[src/rtl/seq_pkg.sv]
// Shared types for the serial pattern generator and the sequence detectors.
// State encoding is 2 bits so detector state types can reuse it.
package seq_pkg;

  typedef enum logic [1:0] {
    IDLE  = 2'd0,
    SHIFT = 2'd1,
    GAP   = 2'd2,
    FIN   = 2'd3
  } seq_state_e;

  localparam int unsigned SEQ_PAT_W = 8;
  localparam int unsigned SEQ_REP_W = 4;

endpackage

[src/rtl/seq_gen_shreg.sv]
// Loadable pattern register with a wrapping bit-index down-counter.
// bit_o is the bit selected by the index that takes effect at the next edge.
module seq_gen_shreg
  import seq_pkg::*;
#(
  parameter int PAT_W = SEQ_PAT_W
) (
  input  logic                       clk,
  input  logic                       rst_n,
  input  logic                       load_i,
  input  logic                       adv_i,
  input  logic [PAT_W-1:0]           pat_i,
  input  logic [$clog2(PAT_W+1)-1:0] len_i,
  output logic                       bit_o,
  output logic                       last_o
);

  localparam int IW = $clog2(PAT_W);

  logic [PAT_W-1:0] pat_q, pat_d;
  logic [IW-1:0]    top_q, top_d;
  logic [IW-1:0]    idx_q, idx_d;

  assign last_o = (idx_q == '0);

  always_comb begin
    pat_d = pat_q;
    top_d = top_q;
    idx_d = idx_q;
    if (load_i) begin
      pat_d = pat_i;
      top_d = IW'(len_i - 1'b1);
      idx_d = top_d;
    end else if (adv_i) begin
      // Wrap to the top index so repetitions run without a bubble.
      idx_d = last_o ? top_q : idx_q - IW'(1);
    end
  end

  assign bit_o = pat_d[idx_d];

  always_ff @(posedge clk or negedge rst_n) begin
    if (!rst_n) begin
      pat_q <= '0;
      top_q <= '0;
      idx_q <= '0;
    end else begin
      pat_q <= pat_d;
      top_q <= top_d;
      idx_q <= idx_d;
    end
  end

endmodule

[src/rtl/seq_gen.sv]
// Serial pattern transmitter: MSB-first, repeated, with done pulse.
// Define SEQ_GEN_GAP_EN to insert GAP_CYC idle cycles between repetitions.
module seq_gen
  import seq_pkg::*;
#(
  parameter int PAT_W   = SEQ_PAT_W,
  parameter int REP_W   = SEQ_REP_W,
  parameter int GAP_CYC = 2
) (
  input  logic                       clk,
  input  logic                       rst,
  input  logic                       start,
  input  logic                       abort,
  input  logic [PAT_W-1:0]           pattern,
  input  logic [$clog2(PAT_W+1)-1:0] len,
  input  logic [REP_W-1:0]           reps,
  output logic                       out,
  output logic                       out_valid,
  output logic                       busy,
  output logic                       done
);

  localparam int LW = $clog2(PAT_W+1);

  seq_state_e       state_q, state_d;
  logic [REP_W-1:0] rep_q, rep_d;
  logic [LW-1:0]    len_sat;
  logic             load, adv, nbit, last;
  logic             out_q, out_d;
  logic             vld_q, vld_d;
  logic             busy_q, busy_d;
  logic             done_q, done_d;

`ifdef SEQ_GEN_GAP_EN
  localparam int GW = (GAP_CYC > 1) ? $clog2(GAP_CYC+1) : 1;
  logic [GW-1:0] gap_q, gap_d;
`endif

  assign len_sat = (len > LW'(PAT_W)) ? LW'(PAT_W) : len;

  seq_gen_shreg #(
    .PAT_W (PAT_W)
  ) u_shreg (
    .clk    (clk),
    .rst_n  (rst),
    .load_i (load),
    .adv_i  (adv),
    .pat_i  (pattern),
    .len_i  (len_sat),
    .bit_o  (nbit),
    .last_o (last)
  );

  always_comb begin
    state_d = state_q;
    rep_d   = rep_q;
    load    = 1'b0;
    adv     = 1'b0;
`ifdef SEQ_GEN_GAP_EN
    gap_d   = gap_q;
`endif
    if (abort) begin
      state_d = IDLE;
      rep_d   = '0;
`ifdef SEQ_GEN_GAP_EN
      gap_d   = '0;
`endif
    end else begin
      unique case (state_q)
        IDLE: begin
          if (start) begin
            rep_d = (reps == '0) ? REP_W'(1) : reps;
            if (len_sat == '0) begin
              state_d = FIN;
            end else begin
              state_d = SHIFT;
              load    = 1'b1;
            end
          end
        end
        SHIFT: begin
          adv = 1'b1;
          if (last) begin
            if (rep_q > REP_W'(1)) begin
              rep_d = rep_q - REP_W'(1);
`ifdef SEQ_GEN_GAP_EN
              state_d = GAP;
              gap_d   = GW'(GAP_CYC);
`endif
            end else begin
              state_d = FIN;
              rep_d   = '0;
            end
          end
        end
        GAP: begin
`ifdef SEQ_GEN_GAP_EN
          if (gap_q <= GW'(1)) begin
            state_d = SHIFT;
            gap_d   = '0;
          end else begin
            gap_d = gap_q - GW'(1);
          end
`else
          state_d = IDLE;
`endif
        end
        FIN:     state_d = IDLE;
        default: state_d = IDLE;
      endcase
    end
    // Outputs are registered decodes of the state being entered.
    vld_d  = (state_d == SHIFT);
    busy_d = (state_d != IDLE);
    done_d = (state_d == FIN);
    out_d  = vld_d & nbit;
  end

  always_ff @(posedge clk or negedge rst) begin
    if (!rst) begin
      state_q <= IDLE;
      rep_q   <= '0;
      out_q   <= 1'b0;
      vld_q   <= 1'b0;
      busy_q  <= 1'b0;
      done_q  <= 1'b0;
    end else begin
      state_q <= state_d;
      rep_q   <= rep_d;
      out_q   <= out_d;
      vld_q   <= vld_d;
      busy_q  <= busy_d;
      done_q  <= done_d;
    end
  end

`ifdef SEQ_GEN_GAP_EN
  always_ff @(posedge clk or negedge rst) begin
    if (!rst) gap_q <= '0;
    else      gap_q <= gap_d;
  end
`endif

  assign out       = out_q;
  assign out_valid = vld_q;
  assign busy      = busy_q;
  assign done      = done_q;

endmodule

[config.mk]
export PLATFORM = asap7
export DESIGN_NAME = seq_gen
export DESIGN_NICKNAME = d
export VERILOG_FILES = /design/src/rtl/seq_pkg.sv /design/src/rtl/seq_gen_shreg.sv /design/src/rtl/seq_gen.sv
export SDC_FILE = /design/constraint.sdc
export NUM_CORES = 1
export LEC_CHECK = 0
export ABC_AREA = 1
export BUFFER_PORTS_ARGS = -buffer_cell BUFx4_ASAP7_75t_R
export CAP_MARGIN = 20
export CORE_MARGIN = 1
export CORE_UTILIZATION = 56
export CORNER = BC
export DETAILED_ROUTE_END_ITERATION = 8
export PLACE_DENSITY_LB_ADDON = 0.15
export SYNTH_ARGS = -nofsm -noshare
export SYNTH_HDL_FRONTEND = slang
export SYNTH_SLANG_ARGS = --single-unit
[constraint.sdc]
# times in ps, capacitances in fF
create_clock -name clk -period 269 [get_ports clk]
set_input_delay 40.35 -clock clk [delete_from_list [all_inputs] [get_ports clk]]
set_output_delay 40.35 -clock clk [all_outputs]
set_load 3 [all_outputs]
After elaboration in Yosys (flattened, before gate mapping)
Cells that the tools add are included.
- muxes and demuxes: 25
- bitwise logic cells: 1
- equal/unequal tests: 7
- reduce and logical (&&, ||, !) cells: 8
- $lt $le $gt $ge: 3
- add/sub/neg operators: 3
- operators by type and width (operator ; number):
    2-to-1 mux 4 bit ; 6
    2-to-1 mux 2 bit ; 5
    2-to-1 mux 3 bit ; 3
    zero test 4 bit ; 2
    2-to-1 mux 8 bit ; 1
    case mux 4 bit (2 select lines) ; 1
    2-to-1 mux 1 bit ; 7
    equality test 2 bit, second input constant ; 3
    case mux 2 bit (3 select lines) ; 1
    subtractor 3 x 1 -> 3 bit, second input constant ; 2
    equality test 2 x 1 -> 1 bit, second input constant ; 2
    > comparator 4 x 1 -> 1 bit, second input constant ; 1
    > comparator 4 bit, second input constant ; 1
    < comparator 3 x 4 -> 1 bit, second input constant ; 1
    subtractor 4 x 1 -> 4 bit, second input constant ; 1
    binary-select mux 1 bit (select 3 bit) ; 1
    zero test 3 bit ; 1
    != test 3 x 2 -> 1 bit, second input constant ; 1
    != test 3 bit, second input constant ; 1
    AND reduction 3 bit ; 1
    nonzero test 3 bit ; 1
    zero test 2 bit ; 1
    nonzero test 2 bit ; 1
    OR reduction 2 bit ; 1
    AND 1 bit ; 1
- word-level logic and storage cells: 56
- bits in registers: 24
- input port bits: 20

Logic depth before layout (Yosys ltp)
Gate-level depths: netlist (run 1).
- word-level depth: 11
- mapped depth: 10
- gate-level depth less buffers: 10

Modules after synthesis
Synthesis (run 1) repeated with hierarchy kept, for this count alone.
- cells, all modules: 169
- area, all modules: 22.541 µm²
- by module, submodules not included (module ; instances ; cells an instance ; area each (µm²)):
    seq_gen_shreg ; 1 ; 89 ; 12.743
    seq_gen ; 1 ; 80 ; 9.798

Worst setup path after synthesis (run 1)
Ideal clock, no wire load.
- kind: flip-flop to flip-flop
- start: register state_q[0]
- end: register out_q (netlist: out)
- stages on the path, launching flop included: 10
- clock period less this slack: 217.6 ps
- setup slack: 51.4 ps
- arrival: 202.7 ps
- data required time: 254.2 ps
- cell sequence: DFFASRHQNx1 > INVx5 > NOR3x2 > NAND2x2 > INVx5 > OAI21x1 > NOR2x1 > OAI21x1 > NOR2x1 > NOR2x1
- word-level cells in the longest chain between the ends: 8
- ends and longest elaborated chain (element ; line ; RTL):
    from (decl) ; seq_gen.sv:25 ; seq_state_e state_q, state_d;
    from (signal assigned) ; seq_gen.sv:128 ; state_q <= state_d;
    equality test 2 x 1 -> 1 bit ; seq_gen.sv:69 ; unique case (state_q)
    2-to-1 mux 1 bit ; seq_gen.sv:69 ;
    2-to-1 mux 1 bit ; seq_gen.sv:62 ; if (abort) begin
    2-to-1 mux 3 bit ; seq_gen_shreg.sv:34 ; end else if (adv_i) begin
    2-to-1 mux 3 bit * ; seq_gen_shreg.sv:30 ; if (load_i) begin
    net u_shreg.idx_d[0] ; seq_gen_shreg.sv:22 ; logic [IW-1:0] idx_q, idx_d;
    binary-select mux 1 bit (select 3 bit) * ; seq_gen_shreg.sv:40 ; assign bit_o = pat_d[idx_d];
    2-to-1 mux 1 bit (implied by the code) * ; seq_gen_shreg.sv:40 ;
    AND 1 bit * ; seq_gen.sv:116 ; out_d = vld_d & nbit;
    net out_d ; seq_gen.sv:29 ; logic out_q, out_d;
    to (signal assigned) ; seq_gen.sv:130 ; out_q <= out_d;
    to (decl) ; seq_gen.sv:29 ;
Mark *: on every way through the listed nets, which the timed path passes. The rest lies on a longest branch. The select of a mux whose other input is x is not followed.
A chain may end at the register's enable or synchronous reset.

Worst setup path after layout (run 1)
Same ends and word-level chain as after synthesis.

==> results of run 1 <==
==> cell usage after synthesis (all sizes together) <==
cell type   n
INV        24
DFFASRHQN  22
NAND2      19
NOR2       14
OAI21      13
AOI21       8
OA21        6
AO21        5
AO22        5
AND2        4
NOR3        4
AND3        3
NAND3       3
AOI22       2
BUF         2
AO32        1
TIEHI       1
XNOR2       1
XOR2        1
==> state kept, by name, indices dropped and copies added, names as in the netlist <==
signal / count
u_shreg.pat_q: 8
rep_q: 4
u_shreg.idx_q: 3
u_shreg.top_q: 3
done: 1
out: 1
out_valid: 1
state_q: 1
==> report_power, final <==
group	total, mW	internal [mW]	switching [mW]
clock network	0.0499	0.0153	0.0346
registers	0.154	0.135	0.0196
logic	0.162	0.0705	0.0918
total	0.367	0.221	0.146
==> worst min path at each step <==
stage / startpoint / to / cells past startpoint
floorplan: rst / done$_DFF_PN0_ / 0
global placement: u_shreg.top_q[2]$_DFFE_PN0P_ / u_shreg.top_q[2]$_DFFE_PN0P_ / 1
detailed placement: u_shreg.top_q[2]$_DFFE_PN0P_ / u_shreg.top_q[2]$_DFFE_PN0P_ / 1
CTS: rst / rep_q[3]$_DFFE_PN0P_ / 1
global route: rst / rep_q[3]$_DFFE_PN0P_ / 1
finish: rst / rep_q[3]$_DFFE_PN0P_ / 1
==> per-layer routing <==
metal  vias to the layer above  track usage
M1                         515            -
M6                           0            0
M5                           0       0.0214
M2                         696        0.138
M4                          18       0.0200
M7                           -            0
M3                          60        0.150
==> cell type report <==
type,count,area share
multi-input cells,89,0.404
flip-flops and latches,22,0.345
repair buffers,24,0.101
inverters,24,0.0507
well taps,42,0.0507
tie cells,22,0.0398
clock buffers,3,0.00905
==> worst register-to-register path: stages, from the launching register on <==
cell and delay [ps]:
DFFASRHQNx1 62, INVx5 13, NOR3x2 20, NAND2x2 19
INVx5 13, OAI21x1 34, NOR2x1 22, OAI21x1 14
NOR2x1 10, NOR2x1 8
==> logic make-up (layout without fill, tap and decap cells) <==
group	count (synthesis)	after routing	share of synthesized area
buffers and inverters	26	51	0.0737
xor gates and xnor gates	2	2	0.0164
AOI/OAI and AO/OA	40	40	0.233
DFF	22	22	0.426
and+or+nand+nor	47	47	0.249
other	1	22	0.00223
==> cell usage in the layout (no fill, tap or decap) <==
cell,instances
AOI21x1,8
DFFASRHQNx1,22
BUFx2,3
AO21x1,5
BUFx3,1
AO22x1,5
INVx1,20
AND2x2,4
NOR2x1,14
AOI22x1,2
XOR2x2,1
XNOR2x2,1
OA21x2,6
INVx4,1
NAND2x1,17
NAND2x2,2
NOR3x1,3
OAI21x1,13
AND3x1,3
BUFx4,23
INVx2,1
INVx5,2
NAND3x1,3
NOR3x2,1
AO32x1,1
TIEHIx1,22
==> results.yml, run 1 <==
drt:
  top_layer: "M5"
  drt-m2-wl_um: 113
  ant_nets: 0
  drc_errors: 0
  post_drt_wl_per_cell_um: 1.35
  wl_m3_um: 159
  firstDrtPassIters: 2
  wl_m4_um: 20
  via_count: 1289
  wirelength_um: 305
  first_iter_violations: 17
  via_per_inst: 5.70
floorplan:
  start_util: 0.587
  core_um2: 33.4
  die_w_um: 7.91
  die_area_um2: 62.6
  pin_count: 24
  die_y_um: 7.91
  fp-row-count: 21
clock_network:
  htree_levels: 1
  cts_setup_buffers: 0
  path_clk_slew_ps: 25
  cts-root-buf: "BUFx2"
  cts_tree: "done"
  cts_made_buffers: 3
  clk_path_buf_depth: 2
  clk_latency_ps: 35
  cts.sinks: 22
  holdBufCountCts: 0
  cts_resized: 0
critical_path:
  cp_cell_sequence: "INVx5 -> NOR3x2 -> NAND2x2 -> INVx5 -> OAI21x1 -> NOR2x1 -> OAI21x1 -> NOR2x1 -> NOR2x1"
  reg2reg_to: "out$_DFF_PN0_"
  path_delay_family: "simple AND/OR/NAND/NOR gates"
  worstSetupPathType: "register to register"
  critPathCaptureType: "register"
  worst-endpoint-arrival_ps: 249
  path_buf_inv: 2
  crit_path_max_incr_delay_ps: 62
  path_common_cell: "NOR2x1"
  endpoint: "out$_DFF_PN0_"
  critPathLaunch: "state_q[0]$_DFF_PN0_"
  crit_slowest_cell: "DFFASRHQNx1"
  worstRegToRegCells: 9
  rrSetupSlack_ps: 41
  timing.rr.start: "state_q[0]$_DFF_PN0_"
  worst_setup_path_start_kind: "register"
  crit_fanout: 8
  cp.required_ps: 291
  worst-path-stages: 9
layout:
  layout.cells.non_filler: 226
  drive_above_1_share: 0.250
  multi_input_area_um2: 9.75
  antennaDiodeCount: 0
  nets: 206
  regArea_um2: 8.34
  area_delta_synth_final_pct: 23.4
  fin_util: 0.724
  final_area_um2: 24.2
  num-fill-cells: 188
sta:
  worstMarginPinSlew_ps: 65.7
  fin_crit_ps: 228
  fin_skew_ps: 2.90
  setup_violations: 0
  min_period_over_period: 0.846
  relSlewSlack: 0.795
  slew_viol_final: 0
  hold_violations: 0
  hold_ws_ps: 7.72
  finalWorstSetupSlack_ps: 41.4
  clock.fmax_mhz: 4390
  grt_setup_unrepaired: "no"
  finalSetupTns_ps: 0
run:
  cap_violations: 0
power:
  leakage_nw: 11.0
  p_per_area_nw_per_um2: 15200
  power_mw: 0.367
  ir_drop_uv: 8100
synth:
  synth_top_area_cell: "DFFASRHQNx1"
  ys_ff_latch: 22
  yosysWarnings: 1
  synth_top_area_share: 0.426
  synthDistinctLibCells: 25
  synth_area_um2: 19.6
  synth-seq-area-share: 0.426
  syn_avg_cell_area_um2: 0.142
  postSynthCellCount: 138
  synth_area_leaders: "DFFASRHQNx1, OAI21x1, NAND2x1, NOR2x1, AOI21x1"
global_route:
  grt_pass1_vias: 1238
  grt_overflow_total: 0
  grtUsageTotal: 0.0676
  grt_pass1_wl_um: 527
  grt_max_degree: 23
status:
  status: "complete, no violations"
placement:
  dp.cells: 223
  portBuffers: 23
  gp_congestion: 0.500
  dpl-instance-area_um2: 23.9
  dp_slack_ps: 43.2
  dp_hpwl_um: 253
min_path:
  hp-class: "primary input to asynchronous set/reset pin"
No activity file was read; power rests on OpenSTA's default activity.
==> run 2, diff against run 1 <==
Clock period 269 ps to 240 ps, I/O delays scaled along.
==> run 2 against run 1 <==
  * Die area did not move
  * First-iteration DRC count fell by 41%
  * Via count fell by 0.16%
  * Clock-buffer cell count did not move
  * Hold slack got worse by 4.3 ps
  * Design area did not move
  * Core utilization did not move
  * Highest routed layer unchanged
==> results.yml, run 2 (synthesized netlist as in run 1, its figures left out) <==
floorplan:
  die_area_um2: 62.6
  fp-row-count: 21
  pin_count: 24
  core_um2: 33.4
  die_w_um: 7.91
  start_util: 0.587
  die_y_um: 7.91
power:
  leakage_nw: 11.0
  p_per_area_nw_per_um2: 17100
  ir_drop_uv: 8700
global_route:
  grt_max_degree: 23
  globalRoutem4Util: 0.0186
  use_m2: 0.134
  grt_overflow_total: 0
  grtUsagem3: 0.159
  busiest_layer: "M3"
  grt_pass1_wl_um: 551
  grt_pass1_vias: 1307
  grtUsageTotal: 0.0698
drt:
  wirelength_um: 322
  first_iter_violations: 10
  post_drt_wl_per_cell_um: 1.42
  drc_errors: 0
  via_count: 1287
  firstDrtPassIters: 2
  via_per_inst: 5.69
  ant_nets: 0
layout:
  multi_input_area_um2: 9.75
  drive_above_1_share: 0.250
  nets: 206
  area_delta_synth_final_pct: 23.4
  top_regs: "u_shreg.pat_q (8), rep_q (4)"
  layout_common_cells: "BUFx4, DFFASRHQNx1, TIEHIx1, INVx1, NAND2x1"
  largest_reg_flops: 8
  num-fill-cells: 167
  regArea_um2: 8.34
  regMostFlops: "u_shreg.pat_q"
  mostFrequentLayoutCell: "BUFx4"
  antennaDiodeCount: 0
critical_path:
  worstSetupPathType: "register to register"
  critPathCaptureType: "register"
  path_delay_family: "simple AND/OR/NAND/NOR gates"
  worst_setup_path_start_kind: "register"
  path_common_cell: "NOR2x1"
  crit_slowest_cell: "DFFASRHQNx1"
  crit_path_max_incr_delay_ps: 62
  path_buf_inv: 2
  cp.required_ps: 263
  cp_cell_sequence: "INVx5 -> NOR3x2 -> NAND2x2 -> INVx5 -> OAI21x1 -> NOR2x1 -> OAI21x1 -> NOR2x1 -> NOR2x1"
  crit_fanout: 8
  worst-endpoint-arrival_ps: 246
sta:
  fin_crit_ps: 223
  grt_setup_unrepaired: "no"
  fin_skew_ps: 2.90
  slew_viol_final: 0
  finalSetupTns_ps: 0
  clock.fmax_mhz: 4480
  worstMarginPinSlew_ps: 59.6
  hold_ws_ps: 3.39
  finalWorstSetupSlack_ps: 17.0
  hold_violations: 0
  setup_violations: 0
  min_period_over_period: 0.929
  relSlewSlack: 0.814
clock_network:
  cts_tree: "done"
  cts_resized: 0
  cts.sinks: 22
  path_clk_slew_ps: 26
  cts-root-buf: "BUFx2"
  cts_setup_buffers: 0
  holdBufCountCts: 0
  clk_path_buf_depth: 2
  htree_levels: 1
  clk_latency_ps: 35
  cts_made_buffers: 3
placement:
  gp_congestion: 0.501
  dp_slack_ps: 19.9
  dp_hpwl_um: 265
  portBuffers: 23
min_path:
  hp-class: "primary input to asynchronous set/reset pin"
status:
  status: "complete, no violations"
run:
  cap_violations: 0
[run 2: cell counts in the layout (fill, tap and decap cells not counted)]
Identical to the previous run, type by type.
[run 2: layout make-up]
cell class / instances / share of cell area
Clock buffer: 3 / 0.00905
Inverter: 24 / 0.0507
Multi-Input combinational cell: 89 / 0.404
Sequential cell: 22 / 0.345
Tap cell: 42 / 0.0507
Tie cell: 22 / 0.0398
Timing Repair Buffer: 24 / 0.101
[run 2: worst paths after layout]
kind	from	endpoint	slack, ps	cells after the start
max in group asynchronous	rst	u_shreg.pat_q[5]$_DFF_PN0_	224	1
setup reg to reg	state_q[0]$_DFF_PN0_	out$_DFF_PN0_	17	9
setup / recovery	state_q[0]$_DFF_PN0_	out$_DFF_PN0_	17	9
hold reg to reg	u_shreg.top_q[2]$_DFFE_PN0P_	u_shreg.top_q[2]$_DFFE_PN0P_	39	1
min in group clk	abort	state_q[0]$_DFF_PN0_	17	2
hold / removal	rst	rep_q[1]$_DFFE_PN0P_	3	1
[run 2: where the power goes]
part           internal [mW]  total (mW)  switching [mW]
sequential             0.151       0.173          0.0220
clock                 0.0172      0.0573          0.0402
combinational         0.0789       0.182           0.103
total                  0.247       0.413           0.165
[run 2: routing by layer]
layer,wire length [um],vias to the layer above
M5,18,0
M7,0,-
M4,24,17
M1,-,515
M6,0,0
M3,171,59
M2,109,696
[run 2: stage by stage]
stage | instance area (um^2) | power (mW) | std cells | utilization
after floorplan | 20.5 | 0.325 | 159 | -
after global placement | 23.9 | 0.356 | 223 | 0.717
after detailed placement | 23.9 | 0.359 | 223 | 0.717
after CTS | 24.2 | 0.414 | 226 | 0.724
after global routing | 24.2 | 0.427 | 226 | 0.724
final | 24.2 | 0.413 | 226 | 0.724
==> run 3, diff against run 2 <==
Settings changed: CORE_UTILIZATION 56 to 58, CTS_BUF_LIST set to BUFx8_ASAP7_75t_R.
==> run 3 against run 2 <==
  * Critical endpoint unchanged
  * Sequential share of layout area shrank 0.53 points
  * First-iteration DRC count grew to 2.7 times the previous value
  * Highest routed layer unchanged
  * Via count is 1.8% higher
  * Clock skew fell by 1.3 ps
  * Design area is 1.6% higher
  * Largest cell class unchanged
  * Largest power group unchanged
  * Global-route usage up 0.91 points
==> results.yml, run 3 (synthesized netlist as in run 1, its figures left out) <==
critical_path:
  critPathLaunch: "state_q[0]$_DFF_PN0_"
  worst-endpoint-arrival_ps: 243
  critPathCaptureType: "register"
  rrSetupSlack_ps: 18
  cp.required_ps: 261
  path_delay_family: "simple AND/OR/NAND/NOR gates"
  crit_path_max_incr_delay_ps: 59
  path_buf_inv: 2
  timing.rr.start: "state_q[0]$_DFF_PN0_"
  reg2reg_to: "out$_DFF_PN0_"
  worstRegToRegCells: 9
  path_common_cell: "OAI21x1"
  cp_cell_sequence: "INVx5 -> NOR3x2 -> NAND2x2 -> INVx5 -> OAI21x1 -> NOR2x1 -> OAI21x1 -> OAI21x1 -> NOR2x1"
  worstSetupPathType: "register to register"
  worst_setup_path_start_kind: "register"
  worst-path-stages: 9
  crit_slowest_cell: "DFFASRHQNx1"
  crit_fanout: 8
  endpoint: "out$_DFF_PN0_"
drt:
  drc_errors: 0
  via_per_inst: 5.77
  ant_nets: 0
  post_drt_wl_per_cell_um: 1.53
  first_iter_violations: 27
  wirelength_um: 347
  firstDrtPassIters: 2
  via_count: 1310
clock_network:
  cts_made_buffers: 3
  holdBufCountCts: 0
  cts_tree: "done"
  cts-root-buf: "BUFx8"
  cts.sinks: 22
  cts_setup_buffers: 0
  path_clk_slew_ps: 13
  clk_latency_ps: 35
  cts_resized: 0
  htree_levels: 1
  clk_path_buf_depth: 2
global_route:
  grt_overflow_total: 0
  grt_max_degree: 23
  grt_pass1_wl_um: 599
  grt_pass1_vias: 1338
  grtUsageTotal: 0.0789
floorplan:
  die_w_um: 7.81
  pin_count: 24
  start_util: 0.598
  core_um2: 32.8
  fp-row-count: 21
  die_area_um2: 61.0
  die_y_um: 7.81
sta:
  finalSetupTns_ps: 0
  slew_viol_final: 0
  min_period_over_period: 0.924
  finalWorstSetupSlack_ps: 18.1
  worstMarginPinSlew_ps: 61.2
  fin_skew_ps: 1.56
  grt_setup_unrepaired: "no"
  relSlewSlack: 0.809
  fin_crit_ps: 222
  setup_violations: 0
  clock.fmax_mhz: 4510
  hold_violations: 0
layout:
  antennaDiodeCount: 0
  nets: 206
  layout_common_cells: "BUFx4, DFFASRHQNx1, TIEHIx1, INVx1, NAND2x1"
  drive_above_1_share: 0.254
  top_regs: "u_shreg.pat_q (8), rep_q (4)"
  largest_reg_flops: 8
  num-fill-cells: 165
  regMostFlops: "u_shreg.pat_q"
  area_delta_synth_final_pct: 25.3
  mostFrequentLayoutCell: "BUFx4"
placement:
  dp_hpwl_um: 279
  gp_congestion: 0.506
  dp_slack_ps: 20.3
  portBuffers: 23
power:
  ir_drop_uv: 13900
  leakage_nw: 11.4
  power_mw: 0.466
  p_per_area_nw_per_um2: 19000
min_path:
  hp-class: "primary input to asynchronous set/reset pin"
run:
  cap_violations: 0
status:
  status: "complete, no violations"
==> run 3: changes by cell type in the layout (fill, tap and decap cells not counted) <==
| cell | before | now |
|---|---|---|
| BUFx2 | 3 | 0 |
| BUFx8 | 0 | 3 |
| INVx3 | 0 | 1 |
==> run 3: how the worst min path moves through the flow <==
stage                                         endpoint                    startpoint  cells past startpoint
final                             rep_q[0]$_DFFE_PN0P_                           rst                      1
after floorplan                         done$_DFF_PN0_                           rst                      0
after CTS                         rep_q[2]$_DFFE_PN0P_                           rst                      1
after global placement    u_shreg.top_q[2]$_DFFE_PN0P_  u_shreg.top_q[2]$_DFFE_PN0P_                      1
after global routing              rep_q[2]$_DFFE_PN0P_                           rst                      1
after detailed placement  u_shreg.top_q[2]$_DFFE_PN0P_  u_shreg.top_q[2]$_DFFE_PN0P_                      1
==> run 3: area by class of cell <==
type / count / area, um^2 / area share
Timing Repair Buffer: 24 / 2.43 / 0.0992
Inverter: 24 / 1.22 / 0.0499
Multi-Input combinational cell: 89 / 9.75 / 0.398
Clock inverter: 1 / 0.0729 / 0.00297
Tap cell: 42 / 1.22 / 0.0499
Sequential cell: 22 / 8.34 / 0.340
Clock buffer: 3 / 0.525 / 0.0214
Tie cell: 22 / 0.962 / 0.0392
==> run 3: through the flow <==
step	cells	hold slack [ps]	cell area (um^2)	utilization
finish	227	7.55	24.5	0.749
global route	227	8.38	24.5	0.749
detailed placement	223	39.8	23.9	0.731
CTS	227	7.86	24.5	0.749
floorplan	159	19.1	20.5	-
global placement	223	38.5	23.9	0.731
==> run 3: layer usage <==
layer / global-route usage / wire length (um) / vias to the layer above
M7: 0 / 0 / -
M6: 0 / 0 / 0
M5: 0.0274 / 13 / 0
M4: 0.0208 / 25 / 18
M3: 0.171 / 183 / 65
M2: 0.166 / 125 / 711
M1: - / - / 516
==> run 3: power by group <==
group	internal, mW	switching, mW	total (mW)
combinational	0.0790	0.106	0.185
sequential	0.152	0.0225	0.175
clock	0.0590	0.0472	0.106
total	0.290	0.176	0.466
==> run 3: worst register-to-register path, stage by stage, from the launching register on <==
cell and delay, ps:
DFFASRHQNx1 59, INVx5 13, NOR3x2 20, NAND2x2 19
INVx5 12, OAI21x1 33, NOR2x1 20, OAI21x1 15
OAI21x1 10, NOR2x1 8
